`config.mk`:
```
export PLATFORM = ihp-sg13g2
export DESIGN_NAME = mem_axi_bridge
export DESIGN_NICKNAME = d
export VERILOG_FILES = /design/src/rtl/mem_axi_bridge.sv
export SDC_FILE = /design/constraint.sdc
export NUM_CORES = 1
export LEC_CHECK = 0
export BUFFER_PORTS_ARGS = -buffer_cell sg13g2_buf_2
export CORE_ASPECT_RATIO = 1.2
export CORE_MARGIN = 30
export CORE_UTILIZATION = 40
export CTS_BUF_LIST = sg13g2_buf_8 sg13g2_buf_16
export CTS_CLUSTER_DIAMETER = 200
export DETAILED_ROUTE_END_ITERATION = 16
export PLACE_DENSITY = 0.71
export SYNTH_ARGS = -nofsm -noshare
export SYNTH_HDL_FRONTEND = slang
export SYNTH_SLANG_ARGS = --single-unit
```
`constraint.sdc`:
```
create_clock -name clk -period 1.1 [get_ports clk]
set_input_delay 0.055 -clock clk [delete_from_list [all_inputs] [get_ports clk]]
set_output_delay 0.055 -clock clk [all_outputs]
set_load 0.02 [all_outputs]
```
`src/rtl/mem_axi_bridge.sv`:
```
// mem_axi_bridge: turns a single-outstanding memory-stage request pulse into
// one AXI4-Lite master transaction and returns a one-cycle completion pulse.
// Every output is a register, so no AXI input reaches an output combinationally.
module mem_axi_bridge #(
  parameter logic [2:0] PROT = 3'b000
) (
  input  logic        clk,
  input  logic        rstn,
  input  logic        request_enable,
  input  logic        mode,
  input  logic [31:0] addr,
  input  logic [31:0] wdata,
  input  logic [3:0]  wstrb,
  output logic        response_enable,
  output logic [31:0] data,
  output logic        bus_error,
  output logic        busy,
  output logic [31:0] m_axi_awaddr,
  output logic [2:0]  m_axi_awprot,
  output logic        m_axi_awvalid,
  input  logic        m_axi_awready,
  output logic [31:0] m_axi_wdata,
  output logic [3:0]  m_axi_wstrb,
  output logic        m_axi_wvalid,
  input  logic        m_axi_wready,
  input  logic [1:0]  m_axi_bresp,
  input  logic        m_axi_bvalid,
  output logic        m_axi_bready,
  output logic [31:0] m_axi_araddr,
  output logic [2:0]  m_axi_arprot,
  output logic        m_axi_arvalid,
  input  logic        m_axi_arready,
  input  logic [31:0] m_axi_rdata,
  input  logic [1:0]  m_axi_rresp,
  input  logic        m_axi_rvalid,
  output logic        m_axi_rready
);

  localparam logic [2:0] IDLE        = 3'd0;
  localparam logic [2:0] W_ADDR_DATA = 3'd1;
  localparam logic [2:0] W_RESP      = 3'd2;
  localparam logic [2:0] R_ADDR      = 3'd3;
  localparam logic [2:0] R_DATA      = 3'd4;
  localparam logic [2:0] DONE        = 3'd5;

  logic [2:0] state;

  // Each write channel is finished once its valid is low or is handshaking now.
  logic aw_done, w_done;
  assign aw_done = !m_axi_awvalid || m_axi_awready;
  assign w_done  = !m_axi_wvalid  || m_axi_wready;

  // Transaction sequencer; the payload registers double as the request latch.
  always_ff @(posedge clk) begin
    if (!rstn) begin
      state           <= IDLE;
      response_enable <= 1'b0;
      data            <= '0;
      bus_error       <= 1'b0;
      busy            <= 1'b0;
      m_axi_awaddr    <= '0;
      m_axi_awprot    <= '0;
      m_axi_awvalid   <= 1'b0;
      m_axi_wdata     <= '0;
      m_axi_wstrb     <= '0;
      m_axi_wvalid    <= 1'b0;
      m_axi_bready    <= 1'b0;
      m_axi_araddr    <= '0;
      m_axi_arprot    <= '0;
      m_axi_arvalid   <= 1'b0;
      m_axi_rready    <= 1'b0;
    end else begin
      response_enable <= 1'b0;
      bus_error       <= 1'b0;
      case (state)
        IDLE: begin
          if (request_enable) begin
            busy         <= 1'b1;
            m_axi_awaddr <= addr;
            m_axi_araddr <= addr;
            m_axi_wdata  <= wdata;
            m_axi_wstrb  <= wstrb;
            m_axi_awprot <= PROT;
            m_axi_arprot <= PROT;
            if (mode) begin
              m_axi_awvalid <= 1'b1;
              m_axi_wvalid  <= 1'b1;
              state         <= W_ADDR_DATA;
            end else begin
              m_axi_arvalid <= 1'b1;
              state         <= R_ADDR;
            end
          end
        end
        W_ADDR_DATA: begin
          if (m_axi_awready) m_axi_awvalid <= 1'b0;
          if (m_axi_wready)  m_axi_wvalid  <= 1'b0;
          if (aw_done && w_done) begin
            m_axi_bready <= 1'b1;
            state        <= W_RESP;
          end
        end
        W_RESP: begin
          if (m_axi_bvalid) begin
            bus_error       <= |m_axi_bresp;
            m_axi_bready    <= 1'b0;
            response_enable <= 1'b1;
            state           <= DONE;
          end
        end
        R_ADDR: begin
          if (m_axi_arready) begin
            m_axi_arvalid <= 1'b0;
            m_axi_rready  <= 1'b1;
            state         <= R_DATA;
          end
        end
        R_DATA: begin
          if (m_axi_rvalid) begin
            data            <= m_axi_rdata;
            bus_error       <= |m_axi_rresp;
            m_axi_rready    <= 1'b0;
            response_enable <= 1'b1;
            state           <= DONE;
          end
        end
        DONE: begin
          busy  <= 1'b0;
          state <= IDLE;
        end
        default: state <= IDLE;
      endcase
    end
  end

endmodule
```
`ihp-sg13g2_excerpts/config.mk`:
```
# From ihp-sg13g2/config.mk (excerpt)
# A value set with ?= is a default, which the design's own settings replace.
export DONT_USE_CELLS += \
sg13g2_lgcp_1 \
sg13g2_sighold \
sg13g2_slgcp_1 \
sg13g2_dfrbp_2
export IO_PLACER_V ?= Metal2
export IO_PLACER_H ?= Metal3
export CORE_MARGIN ?= 17.5
export PLACE_DENSITY ?= 0.65
export MIN_ROUTING_LAYER    ?= Metal2
export MAX_ROUTING_LAYER    ?= Metal5
```
`ihp-sg13g2_excerpts/tech.lef`:
```
# From ihp-sg13g2/lef/sg13g2_tech.lef (excerpt)
LAYER Metal2
  TYPE ROUTING ;
  DIRECTION VERTICAL ;
  PITCH 0.48 ;
  WIDTH 0.20 ;
END Metal2
LAYER Metal3
  TYPE ROUTING ;
  DIRECTION HORIZONTAL ;
  PITCH 0.42 ;
  WIDTH 0.20 ;
END Metal3
LAYER Metal4
  TYPE ROUTING ;
  DIRECTION VERTICAL ;
  PITCH 0.48 ;
  WIDTH 0.20 ;
END Metal4
LAYER Metal5
  TYPE ROUTING ;
  DIRECTION HORIZONTAL ;
  PITCH 0.42 ;
  WIDTH 0.20 ;
END Metal5
# From ihp-sg13g2/lef/sg13g2_stdcell.lef (excerpt)
SITE CoreSite
  CLASS CORE ;
  SIZE 0.48 BY 3.78 ;
END CoreSite
```
`ihp-sg13g2_excerpts/setRC.tcl`:
```
# From ihp-sg13g2/setRC.tcl (excerpt)
# Resistance in kohm and capacitance in pF, per um of wire. Final timing uses extracted values instead.
set_layer_rc -layer Metal2 -resistance 2.53519E-03 -capacitance 1.69121E-04
set_layer_rc -layer Metal3 -resistance 1.54329E-03 -capacitance 1.82832E-04
set_layer_rc -layer Metal4 -resistance 6.31424E-04 -capacitance 1.66454E-04
set_layer_rc -layer Metal5 -resistance 6.84051E-04 -capacitance 8.57431E-05
set_wire_rc -signal -resistance 2.07259E-03 -capacitance 1.73072E-04
set_wire_rc -clock -resistance 2.48603E-03 -capacitance 1.44812E-04
```
`ihp-sg13g2_excerpts/cells.lib`:
```
/* Parts of the Liberty data used for synthesis and timing (excerpt, values as in the source).
   Cells: for some kinds of gate, the type with the most instances after synthesis of the first run.
   Some cells of the worst setup path after synthesis of the first run are included. Some of that
   path's arcs have their delay table, in full. Of an arc's conditions, only those that set its
   delay on the path are kept. The other tables are samples, cut to their first index points.
   Everything else is left out. */
/* ihp-sg13g2/lib/sg13g2_stdcell_typ_1p20V_25C.lib */
library (sg13g2_stdcell_typ_1p20V_25C) {
  delay_model : table_lookup;
  capacitive_load_unit (1,pf);
  leakage_power_unit : "1pW";
  time_unit : "1ns";
  voltage_unit : "1V";
  nom_temperature : 25;
  nom_voltage : 1.2;
  operating_conditions (sg13g2_stdcell_typ_1p20V_25C) {
    process : 1;
    temperature : 25;
    voltage : 1.2;
  }
  power_lut_template (POWER_7x7ds1) {
    variable_1 : input_transition_time;
    variable_2 : total_output_net_capacitance;
  }
  lu_table_template (TIMING_DELAY_7x7ds1) {
    variable_1 : input_net_transition;
    variable_2 : total_output_net_capacitance;
  }
  power_lut_template (passive_POWER_7x1ds1) {
    variable_1 : input_transition_time;
  }
  cell (sg13g2_a21oi_1) {
    area : 9.072;
    cell_leakage_power : 114.477;
    pin (Y) {
      direction : "output";
      function : "!((A1*A2)+B1)";
    }
    pin (A1) {
      direction : "input";
      capacitance : 0.00301392;
    }
    pin (A2) {
      direction : "input";
      capacitance : 0.00304949;
    }
    pin (B1) {
      direction : "input";
      capacitance : 0.00287829;
    }
  }
  cell (sg13g2_and2_1) {
    area : 9.072;
    cell_leakage_power : 137.61;
    pin (X) {
      direction : "output";
      function : "(A*B)";
    }
    pin (A) {
      direction : "input";
      capacitance : 0.00254256;
    }
    pin (B) {
      direction : "input";
      capacitance : 0.00253612;
    }
  }
  cell (sg13g2_buf_1) {
    area : 7.2576;
    cell_leakage_power : 110.317;
    pin (X) {
      direction : "output";
      function : "A";
    }
    pin (A) {
      direction : "input";
      capacitance : 0.00226339;
    }
  }
  cell (sg13g2_buf_8) {
    area : 23.5872;
    pin (X) {
      direction : "output";
      function : "A";
      timing () {
        related_pin : "A";
        timing_sense : positive_unate;
        timing_type : combinational;
        cell_rise (TIMING_DELAY_7x7ds1) {
          index_1 ("0.0186, 0.0966, 0.174, 0.3294, 0.6408, 1.263, 2.5074");
          index_2 ("0.001, 0.1872, 0.312, 0.5184, 0.864, 1.44, 2.4");
          values ( \
            "0.0558704, 0.128711, 0.172578, 0.244419, 0.365035, 0.565099, 0.898737", \
            "0.0936785, 0.167695, 0.211413, 0.283443, 0.403843, 0.604508, 0.938082", \
            "0.118276, 0.194256, 0.23788, 0.309986, 0.430223, 0.630608, 0.964049", \
            "0.153844, 0.234287, 0.277558, 0.348997, 0.468887, 0.668695, 1.00243", \
            "0.202884, 0.292883, 0.335451, 0.406911, 0.526009, 0.725633, 1.05896", \
            "0.269509, 0.377137, 0.419155, 0.489546, 0.608051, 0.806617, 1.13888", \
            "0.359444, 0.487487, 0.536873, 0.606497, 0.725066, 0.923544, 1.25452" \
          );
        }
      }
    }
    pin (A) {
      direction : "input";
      capacitance : 0.00856578;
    }
  }
  cell (sg13g2_dfrbpq_1) {
    area : 48.9888;
    cell_leakage_power : 510.516;
    pin (Q) {
      direction : "output";
      function : "IQ";
    }
    pin (CLK) {
      direction : "input";
      capacitance : 0.00276968;
      internal_power () {
        rise_power (passive_POWER_7x1ds1) {
          index_1 ("0.0186, 0.0966");
          values ( \
            "0.0110468, 0.0106605" \
          );
        }
      }
    }
    pin (D) {
      direction : "input";
      capacitance : 0.00141962;
    }
    pin (RESET_B) {
      direction : "input";
      capacitance : 0.00508666;
    }
    ff (IQ,IQN) {
      clear : "RESET_B'";
      clocked_on : "CLK";
      next_state : "D";
    }
  }
  cell (sg13g2_mux2_1) {
    area : 18.144;
    cell_leakage_power : 246.339;
    pin (X) {
      direction : "output";
      function : "(!S*A0)+(S*A1)";
      timing () {
        related_pin : "S";
        timing_sense : negative_unate;
        timing_type : combinational;
        when : "(A0 * !A1)";
        cell_fall (TIMING_DELAY_7x7ds1) {
          index_1 ("0.0186, 0.0966, 0.174, 0.3294, 0.6408, 1.263, 2.5074");
          index_2 ("0.001, 0.0234, 0.039, 0.0648, 0.108, 0.18, 0.3");
          values ( \
            "0.138607, 0.204684, 0.240811, 0.299048, 0.395457, 0.555442, 0.821987", \
            "0.171992, 0.237997, 0.274246, 0.332492, 0.428918, 0.58914, 0.855724", \
            "0.193266, 0.259153, 0.295551, 0.353757, 0.450214, 0.610351, 0.876965", \
            "0.223782, 0.289763, 0.326061, 0.384371, 0.480781, 0.640974, 0.90745", \
            "0.268417, 0.334422, 0.370815, 0.429111, 0.525507, 0.685743, 0.952196", \
            "0.330238, 0.396961, 0.433315, 0.491585, 0.588106, 0.748273, 1.01484", \
            "0.412935, 0.481315, 0.517845, 0.576458, 0.672935, 0.833431, 1.0999" \
          );
        }
      }
      internal_power () {
        related_pin : "S";
        rise_power (POWER_7x7ds1) {
          index_1 ("0.0186, 0.0966, 0.174");
          index_2 ("0.001, 0.0234");
          values ( \
            "0.00907677, 0.00945737", \
            "0.00898543, 0.00934673", \
            "0.00895423, 0.00924473" \
          );
        }
      }
    }
    pin (A0) {
      direction : "input";
      capacitance : 0.00278055;
    }
    pin (A1) {
      direction : "input";
      capacitance : 0.00288461;
    }
    pin (S) {
      direction : "input";
      capacitance : 0.00505031;
    }
  }
}
```
==> The excerpt's cells in the synthesized netlist of the first run <==
{ "synth_cells_by_type": {"columns": ["cell", "count", "area_um2"], "rows": [
  ["dfrbpq_1", 111, 5437.8],
  ["mux2_1", 103, 1868.8],
  ["and2_1", 103, 934.4],
  ["buf_1", 49, 355.6],
  ["buf_8", 11, 259.5],
  ["a21oi_1", 6, 54.4],
  ["other types (21)", 56, 567.8],
  ["all cells", 439, 9478.3]
]} }

==> Cell delays on the worst setup path before layout of the first run <==
No wires, ideal clock.
{ "synth_launch": {"path_type": "reg2reg", "launch_clock_arrival_ns": 0.0000} }
{ "synth_path_arcs": {"columns": ["cell", "arc", "edges", "in_slew_ns", "output_load_pF", "arc_delay_ns", "out_arrival_ns"], "rows": [
  ["dfrbpq_1", "CLK -> Q", "rise -> rise", 0.0000, 0.0190, 0.1998, 0.1998],
  ["buf_8", "A -> X", "rise -> rise", 0.0864, 0.0274, 0.0992, 0.2989],
  ["nor2_1", "A -> Y", "rise -> fall", 0.0301, 0.0028, 0.0335, 0.3324],
  ["mux2_1", "A1 -> X", "fall -> fall", 0.0222, 0.0029, 0.1049, 0.4373],
  ["a221oi_1", "B1 -> Y", "fall -> rise", 0.0351, 0.0129, 0.2081, 0.6454],
  ["mux2_1", "S -> X", "rise -> fall", 0.2285, 0.0014, 0.2052, 0.8507]
]} }
{ "synth_capture": {"arrival_time_ns": 0.8507, "required_ns": 0.9782, "slack_ns": 0.1275} }

==> results of run 1 <==
-- flip-flops by register name, indices dropped and copies added (netlist names) --
register	count
data	32
m_axi_araddr	32
m_axi_wdata	32
m_axi_wstrb	4
state	3
bus_error	1
busy	1
m_axi_arvalid	1
m_axi_awvalid	1
m_axi_bready	1
m_axi_rready	1
m_axi_wvalid	1
response_enable	1
-- cells by family (layout without fill, tap and decap cells) --
| kind of cell | Yosys count | count (layout) | share of synthesized area, % |
|---|---|---|---|
| buffers and inverters | 69 | 388 | 7.695 |
| AO/OA/AOI/OAI | 17 | 17 | 1.836 |
| AND/OR/NAND/NOR | 137 | 137 | 13.23 |
| flip-flops | 111 | 111 | 57.37 |
| multiplexers | 103 | 103 | 19.72 |
| other | 2 | 117 | 0.1531 |
-- through the flow --
stage / hold WS [ps] / total power, mW / worst slack [ps] / setup TNS (ps)
floorplan: 169.3 / 9.353 / 127.5 / 0
global route: -1.900 / 14.48 / -4.900 / -15.73
detailed placement: 272.9 / 10.35 / -43.78 / -869.8
finish: 24.01 / 13.94 / 39.59 / 0
global placement: 271.1 / 10.27 / 2.802 / 0
CTS: 0.4405 / 13.75 / 6.707 / 0
-- path summary, 6_finish.rpt --
check | to | cells past startpoint | slack (ps)
min reg2reg | m_axi_bready | 2 | 290
max | m_axi_wdata[2] | 7 | 40
min | m_axi_wdata[16] | 3 | 20
max reg2reg | m_axi_wdata[2] | 7 | 40
-- per-layer routing --
layer,wire length [um],track usage (%),vias up
Metal1,-,-,2267
Metal2,16120,20.17,1876
Metal3,9986,10.10,62
Metal4,530,0.1450,0
Metal5,0,0,-
-- worst min-delay path: stages --
cell	delay, ps
sg13g2_buf_2	60
sg13g2_mux2_1	110
sg13g2_and2_1	70
-- power groups by stage --
stage          registers, mW  clock network [mW]  logic [mW]
2_1_floorplan           6.98                   0        2.37
3_3_place_gp            6.68                   0        3.59
3_5_place_dp            6.71                   0        3.64
4_1_cts                 6.66                3.36        3.73
5_1_grt                 6.72                3.50        4.26
6_report                6.66                3.29        3.99
-- synth_stat cells (all sizes together) --
cell type | count | share of area (%)
inv | 4 | 0.23
or3 | 1 | 0.13
nand3b | 2 | 0.27
and3 | 4 | 0.54
dfrbpq | 111 | 57
a21o | 1 | 0.13
nor2 | 7 | 0.57
nand3 | 2 | 0.19
nor2b | 4 | 0.38
and2 | 103 | 9.9
buf | 65 | 7.5
o21ai | 5 | 0.48
a22oi | 3 | 0.34
a21oi | 6 | 0.57
mux2 | 103 | 20
tielo | 1 | 0.077
nand2b | 6 | 0.57
a221oi | 2 | 0.31
tiehi | 1 | 0.077
nand2 | 3 | 0.23
or2 | 3 | 0.29
nor3 | 2 | 0.19
-- what timing repair did --
action,4_1_cts,5_1_grt
pin swaps,1,3
setup endpoints to repair,41,56
endpoints found under the hold margin,19,43
hold buffers,21,43
gates resized for setup,2,13
setup buffers,2,2
-- final cells by class --
type	instances	area share (%)
Inverter	4	0.1529
Multi-Input combinational cell	257	23.16
Sequential cell	111	38.22
Clock inverter	1	0.03823
Clock buffer	17	5.263
Timing Repair Buffer	366	27.21
Tie cell	117	5.964
==> qor.txt, run 1 <==
======================================================================================================
Status                                                                                    complete, but fails checks
Violated checks                                                                           max-fanout violations
Area of the core                                                                             23310 um2
Number of instances in the synthesized netlist                                                     439
Placed cell area                                                                             12320 um2
Clock latency on the worst-skew pair                                                            300 ps
Vias in the first global route                                                                    4291
Number of antenna violations at the first check in global routing                                    0
Footprint of the flip-flops and latches                                                       5441 um2
Critical path startpoint category                                                                 flop
Top-level port count                                                                               259
Required time of the critical path                                                             1280 ps
Slew at the pin closest to its max-slew limit                                                 175.9 ps
Area taken by multi-input logic gates                                                         3297 um2
Clk_skew                                                                                      12.83 ps
Post-route ant nets                                                                                  0
Detailed Route Iter0 Violations                                                                    155
Leakage Power                                                                                 687.3 nW
First-pass iteration count of the detailed router                                                    4
Inserted Clock Buffers                                                                              17
Standard-cell row count                                                                             44
Clock transition at the register clock pins on the worst setup and hold paths after CTS          30 ps
Net load switching power                                                                      3.163 mW
Switching part of the total                                                                     22.69%
Total number of yosys warnings                                                                       1
Final standard cell utilization of the core                                                     61.08%
Post-synthesis average cell area                                                             21.59 um2
Starting utilization of the core area                                                           40.66%
Die boundary height                                                                           228.6 um
Non-Filler Instances                                                                               873
Master cell of the clock root buffer                                                      sg13g2_buf_8
Pin count of the biggest net entering global routing                                                17
Max transition margin                                                                           92.98%
Nets                                                                                               987
Per-cell routed wire length                                                                   30.52 um
Min Tclk post-route                                                                            1060 ps
Worst stage delay on the critical path                                                          190 ps
CTS tree                                                                                          done
Die width                                                                                     200.5 um
Final routed DRC violation total                                                                     0
Worst IR drop on VDD                                                                          11520 uV
Worst Path Buf+Inv                                                                                   3
Sequential power share                                                                           47.8%
Sequential-to-total area share from yosys stat                                                  57.37%
Achievable Freq                                                                              943.0 MHz
Max H-tree Level                                                                                     4
Power density relative to cell area                                                       979.1 nW/um2
Origin of the worst min-delay path                                                           wdata[16]
Average via count per standard cell                                                              4.817
Fillers                                                                                           1167
Maximum net fanout on the critical path                                                              7
Worst reg2reg path startpoint                                                                 state[1]
Cell area after technology mapping                                                            9478 um2
WL final                                                                                      26.64 mm
Total die area                                                                               45850 um2
Port bufs                                                                                          252
Total inserted antenna cells                                                                         0
Final number of setup-violating endpoints                                                            0
Wire length of the first global-routing pass                                                  35.55 mm
Hold Vio Cnt, Final                                                                                  0
Pins over their fanout limit                                                                         1
Growth of design area from synthesis to finish                                                  50.21%
Gpl congestion                                                                                  0.6048
Post-detail-place hpwl                                                                        21.57 mm
Critical Path End Type                                                                            flop
Combinational group share of total power                                                         28.6%
Total placed cells including tap cells                                                             787
Maximum root-to-sink buffer count                                                                    2
Number of max-slew violations in the final report                                                    0
Type of the worst setup path                                                              flop to flop
Ratio of cells with drive above 1 in the final layout                                           33.56%
Internal Power                                                                                10.78 mW
Tap Count                                                                                            0
Post-route cell area                                                                         14240 um2
Final cycle utilization of the critical path                                                    96.40%
Cell chain of the critical path                                                           nor2_2 > nand3b_1 > buf_2 > buf_4 > buf_2 > mux2_1 > and2_1
Most common cell after layout, fill and taps aside                                        sg13g2_buf_2
Global-route total usage across every layer                                                     7.329%
Commonest cells after routing, fill and taps aside                                        sg13g2_buf_2, sg13g2_tiehi, sg13g2_dfrbpq_1, sg13g2_mux2_1, sg13g2_and2_1
Number of vias in the routed layout                                                               4205
Cell with the largest stage delay on the worst path                                       sg13g2_dfrbpq_2
Crit path DAT                                                                                  1240 ps
Worst min path class                                                                      input port to flop
Register bit count reported by yosys                                                               111
Fraction of power consumed by the clock network                                                  23.6%
Most common cell type on the critical path                                                sg13g2_buf_2
Worst setup path start                                                                        state[1]
Distinct cells, synth                                                                               27
Sum of overflow across all layers after global routing                                               0
Number of sinks handled by clock tree synthesis                                                    111
MaxCap Viol Count                                                                                    0
Kind of cell with the highest combined delay on the critical path                         buffers and inverters
======================================================================================================
No activity file was read; power rests on OpenSTA's default activity.
==> run 2, diff against run 1 <==
==> constraint.sdc (replaced) <==
create_clock -name clk -period 1.05 [get_ports clk]
set_input_delay 0.0525 -clock clk [delete_from_list [all_inputs] [get_ports clk]]
set_output_delay 0.0525 -clock clk [all_outputs]
set_load 0.02 [all_outputs]
==> qor.txt, run 2 (same netlist as run 1, synthesis figures left out) <==
======================================================================================================
Sequential power share                                                                           46.6%   was 47.8%
Worst Path Buf+Inv                                                                                   4   was 3
Final standard cell utilization of the core                                                     61.03%   was 61.08%
Tap Count                                                                                            0   unchanged
Crit path DAT                                                                                  1210 ps   was 1240 ps
Max transition margin                                                                           93.25%   was 92.98%
Total placed cells including tap cells                                                             793   was 787
CTS tree                                                                                          done   unchanged
Starting utilization of the core area                                                           40.66%   unchanged
Total inserted antenna cells                                                                         0   unchanged
Maximum net fanout on the critical path                                                              7   unchanged
Combinational group share of total power                                                         30.4%   was 28.6%
Master cell of the clock root buffer                                                      sg13g2_buf_8   unchanged
Most common cell after layout, fill and taps aside                                        sg13g2_buf_2   unchanged
Number of antenna violations at the first check in global routing                                    0   unchanged
Power density relative to cell area                                                        1052 nW/um2   was 979.1 nW/um2
Violated checks                                                                           max-fanout violations   unchanged
Cell with the largest stage delay on the worst path                                       sg13g2_dfrbpq_2   unchanged
Type of the worst setup path                                                              flop to flop   unchanged
Total die area                                                                               45850 um2   unchanged
Gpl congestion                                                                                  0.5955   was 0.6048
Maximum root-to-sink buffer count                                                                    2   unchanged
Area of the core                                                                             23310 um2   unchanged
Commonest cells after routing, fill and taps aside                                        sg13g2_buf_2, sg13g2_tiehi, sg13g2_dfrbpq_1, sg13g2_mux2_1, sg13g2_and2_1   unchanged
Net load switching power                                                                      3.360 mW   was 3.163 mW
Kind of cell with the highest combined delay on the critical path                         buffers and inverters   unchanged
WL final                                                                                      26.14 mm   was 26.64 mm
Placed cell area                                                                             12430 um2   was 12320 um2
Cell chain of the critical path                                                           nor2_2 > nand3b_1 > buf_4 > buf_16 > buf_8 > buf_8 > mux2_1 > and2_1   was nor2_2 > nand3b_1 > buf_2 > buf_4 > buf_2 > mux2_1 > and2_1
Status                                                                                    complete, but fails checks   unchanged
Post-route worst setup slack                                                                  13.71 ps   was 39.59 ps
Worst stage delay on the critical path                                                          200 ps   was 190 ps
Leading registers by flop count                                                           data: 32 flops, m_axi_araddr: 32 flops, m_axi_wdata: 32 flops   unchanged
Critical path startpoint category                                                                 flop   unchanged
Final cycle utilization of the critical path                                                    98.69%   was 96.40%
Max H-tree Level                                                                                     4   unchanged
Number of vias in the routed layout                                                               4137   was 4205
Worst min path class                                                                      input port to flop   unchanged
Most common cell type on the critical path                                                sg13g2_buf_8   was sg13g2_buf_2
Final number of setup-violating endpoints                                                            0   unchanged
Global-route total usage across every layer                                                     7.169%   was 7.329%
Clock latency on the worst-skew pair                                                            300 ps   about the same
Detailed Route Iter0 Violations                                                                    206   was 155
Achievable Freq                                                                              965.0 MHz   was 943.0 MHz
Die boundary height                                                                           228.6 um   unchanged
Required time of the critical path                                                             1230 ps   was 1280 ps
Vias in the first global route                                                                    4270   was 4291
Pin count of the biggest net entering global routing                                                17   unchanged
Critical Path End Type                                                                            flop   unchanged
Unrepaired setup endpoints after global routing                                                    yes
Total negative slack                                                                              0 ps   unchanged
Growth of design area from synthesis to finish                                                  50.10%   was 50.21%
Die width                                                                                     200.5 um   unchanged
Leakage Power                                                                                 696.8 nW   was 687.3 nW
Switching part of the total                                                                     22.45%   was 22.69%
Port bufs                                                                                          252   unchanged
Inserted Clock Buffers                                                                              17   unchanged
Setup slack after placement                                                                  -50.89 ps   was -43.78 ps
Standard-cell row count                                                                             44   unchanged
Sum of overflow across all layers after global routing                                               0   unchanged
Nets                                                                                               974   was 987
Post-detail-place hpwl                                                                        21.71 mm   was 21.57 mm
First-pass iteration count of the detailed router                                                    4   unchanged
Per-cell routed wire length                                                                   30.39 um   was 30.52 um
Min Tclk post-route                                                                            1036 ps   was 1060 ps
Pins over their fanout limit                                                                         1   unchanged
Final routed DRC violation total                                                                     0   unchanged
Hold Vio Cnt, Final                                                                                  0   unchanged
Number of max-slew violations in the final report                                                    0   unchanged
Clock transition at the register clock pins on the worst setup and hold paths after CTS          30 ps   about the same
Fillers                                                                                           1139   was 1167
Top-level port count                                                                               259   unchanged
Average via count per standard cell                                                              4.810   was 4.817
Post-route ant nets                                                                                  0   unchanged
Fraction of power consumed by the clock network                                                  23.0%   was 23.6%
Post-route cell area                                                                         14230 um2   was 14240 um2
Number of sinks handled by clock tree synthesis                                                    111   unchanged
Clk_skew                                                                                      8.710 ps   was 12.83 ps
Ratio of cells with drive above 1 in the final layout                                           35.47%   was 33.56%
Slew at the pin closest to its max-slew limit                                                 169.2 ps   was 175.9 ps
MaxCap Viol Count                                                                                    0   unchanged
Internal Power                                                                                11.60 mW   was 10.78 mW
Non-Filler Instances                                                                               860   was 873
Wire length of the first global-routing pass                                                  34.97 mm   was 35.55 mm
Worst IR drop on VDD                                                                          11640 uV   was 11520 uV
======================================================================================================
run 2: cell types whose count changed in the layout (fill, tap and decap cells not counted), sizes merged:
cell,before,now
dlygate4sd3,64,39
buf,319,331
run 2: area by class of cell:
| class | count | area, um2 | share of cell area [%] |
|---|---|---|---|
| Clock buffer | 17 | 749.3 | 5.267 |
| Tie cell | 117 | 849.1 | 5.969 |
| Clock inverter | 1 | 5.443 | 0.03826 |
| Inverter | 4 | 21.77 | 0.1530 |
| Multi-Input combinational cell | 257 | 3311 | 23.28 |
| Sequential cell | 111 | 5441 | 38.25 |
| Timing Repair Buffer | 353 | 3848 | 27.05 |
run 2: repair_timing:
item                                    in CTS  in global routing
pin swaps                                    0                  5
resized for setup                            6                 29
setup buffers                                2                  8
hold endpoints to repair                     6                 32
hold buffers                                 7                 32
endpoints found under the setup margin      35                 81
run 2: power groups by stage:
stage               clock (mW)  combinational (mW)  sequential [mW]
finish                    3.44                4.55             6.98
global route              3.67                4.85             7.04
detailed placement           0                3.92             7.03
CTS                       3.53                4.00             6.99
global placement             0                3.88             7.00
floorplan                    0                2.48             7.31
run 2: routing by layer:
metal,GRT usage (%),vias to the layer above,wire [um],part of all wire (%)
Metal5,0,-,0,0
Metal4,0.08702,0,589,2.3
Metal3,10.00,68,10000,38
Metal2,19.63,1839,15550,59
Metal1,-,2230,-,-
run 2: final timing paths:
check	endpoint	from	slack, ps	depth (start not counted)
max	m_axi_araddr[11]	state[1]	10	8
min	m_axi_wdata[6]	wdata[6]	20	3
max reg2reg	m_axi_araddr[11]	state[1]	10	8
min reg2reg	m_axi_bready	m_axi_bready	300	2
run 2: worst reg2reg max path, stage delays in order, from the launching register on:
cell	delay, ps
sg13g2_dfrbpq_2	200
sg13g2_nor2_2	80
sg13g2_nand3b_1	100
sg13g2_buf_4	110
sg13g2_buf_16	80
sg13g2_buf_8	80
sg13g2_buf_8	70
sg13g2_mux2_1	130
sg13g2_and2_1	80
run 2: metrics by stage:
step                      total power, mW  hold slack [ps]
after global routing                15.55            1.191
final                               14.97            21.83
after detailed placement            10.96            262.4
after floorplan                     9.798            166.8
after CTS                           14.52          0.03741
after global placement              10.88            258.4
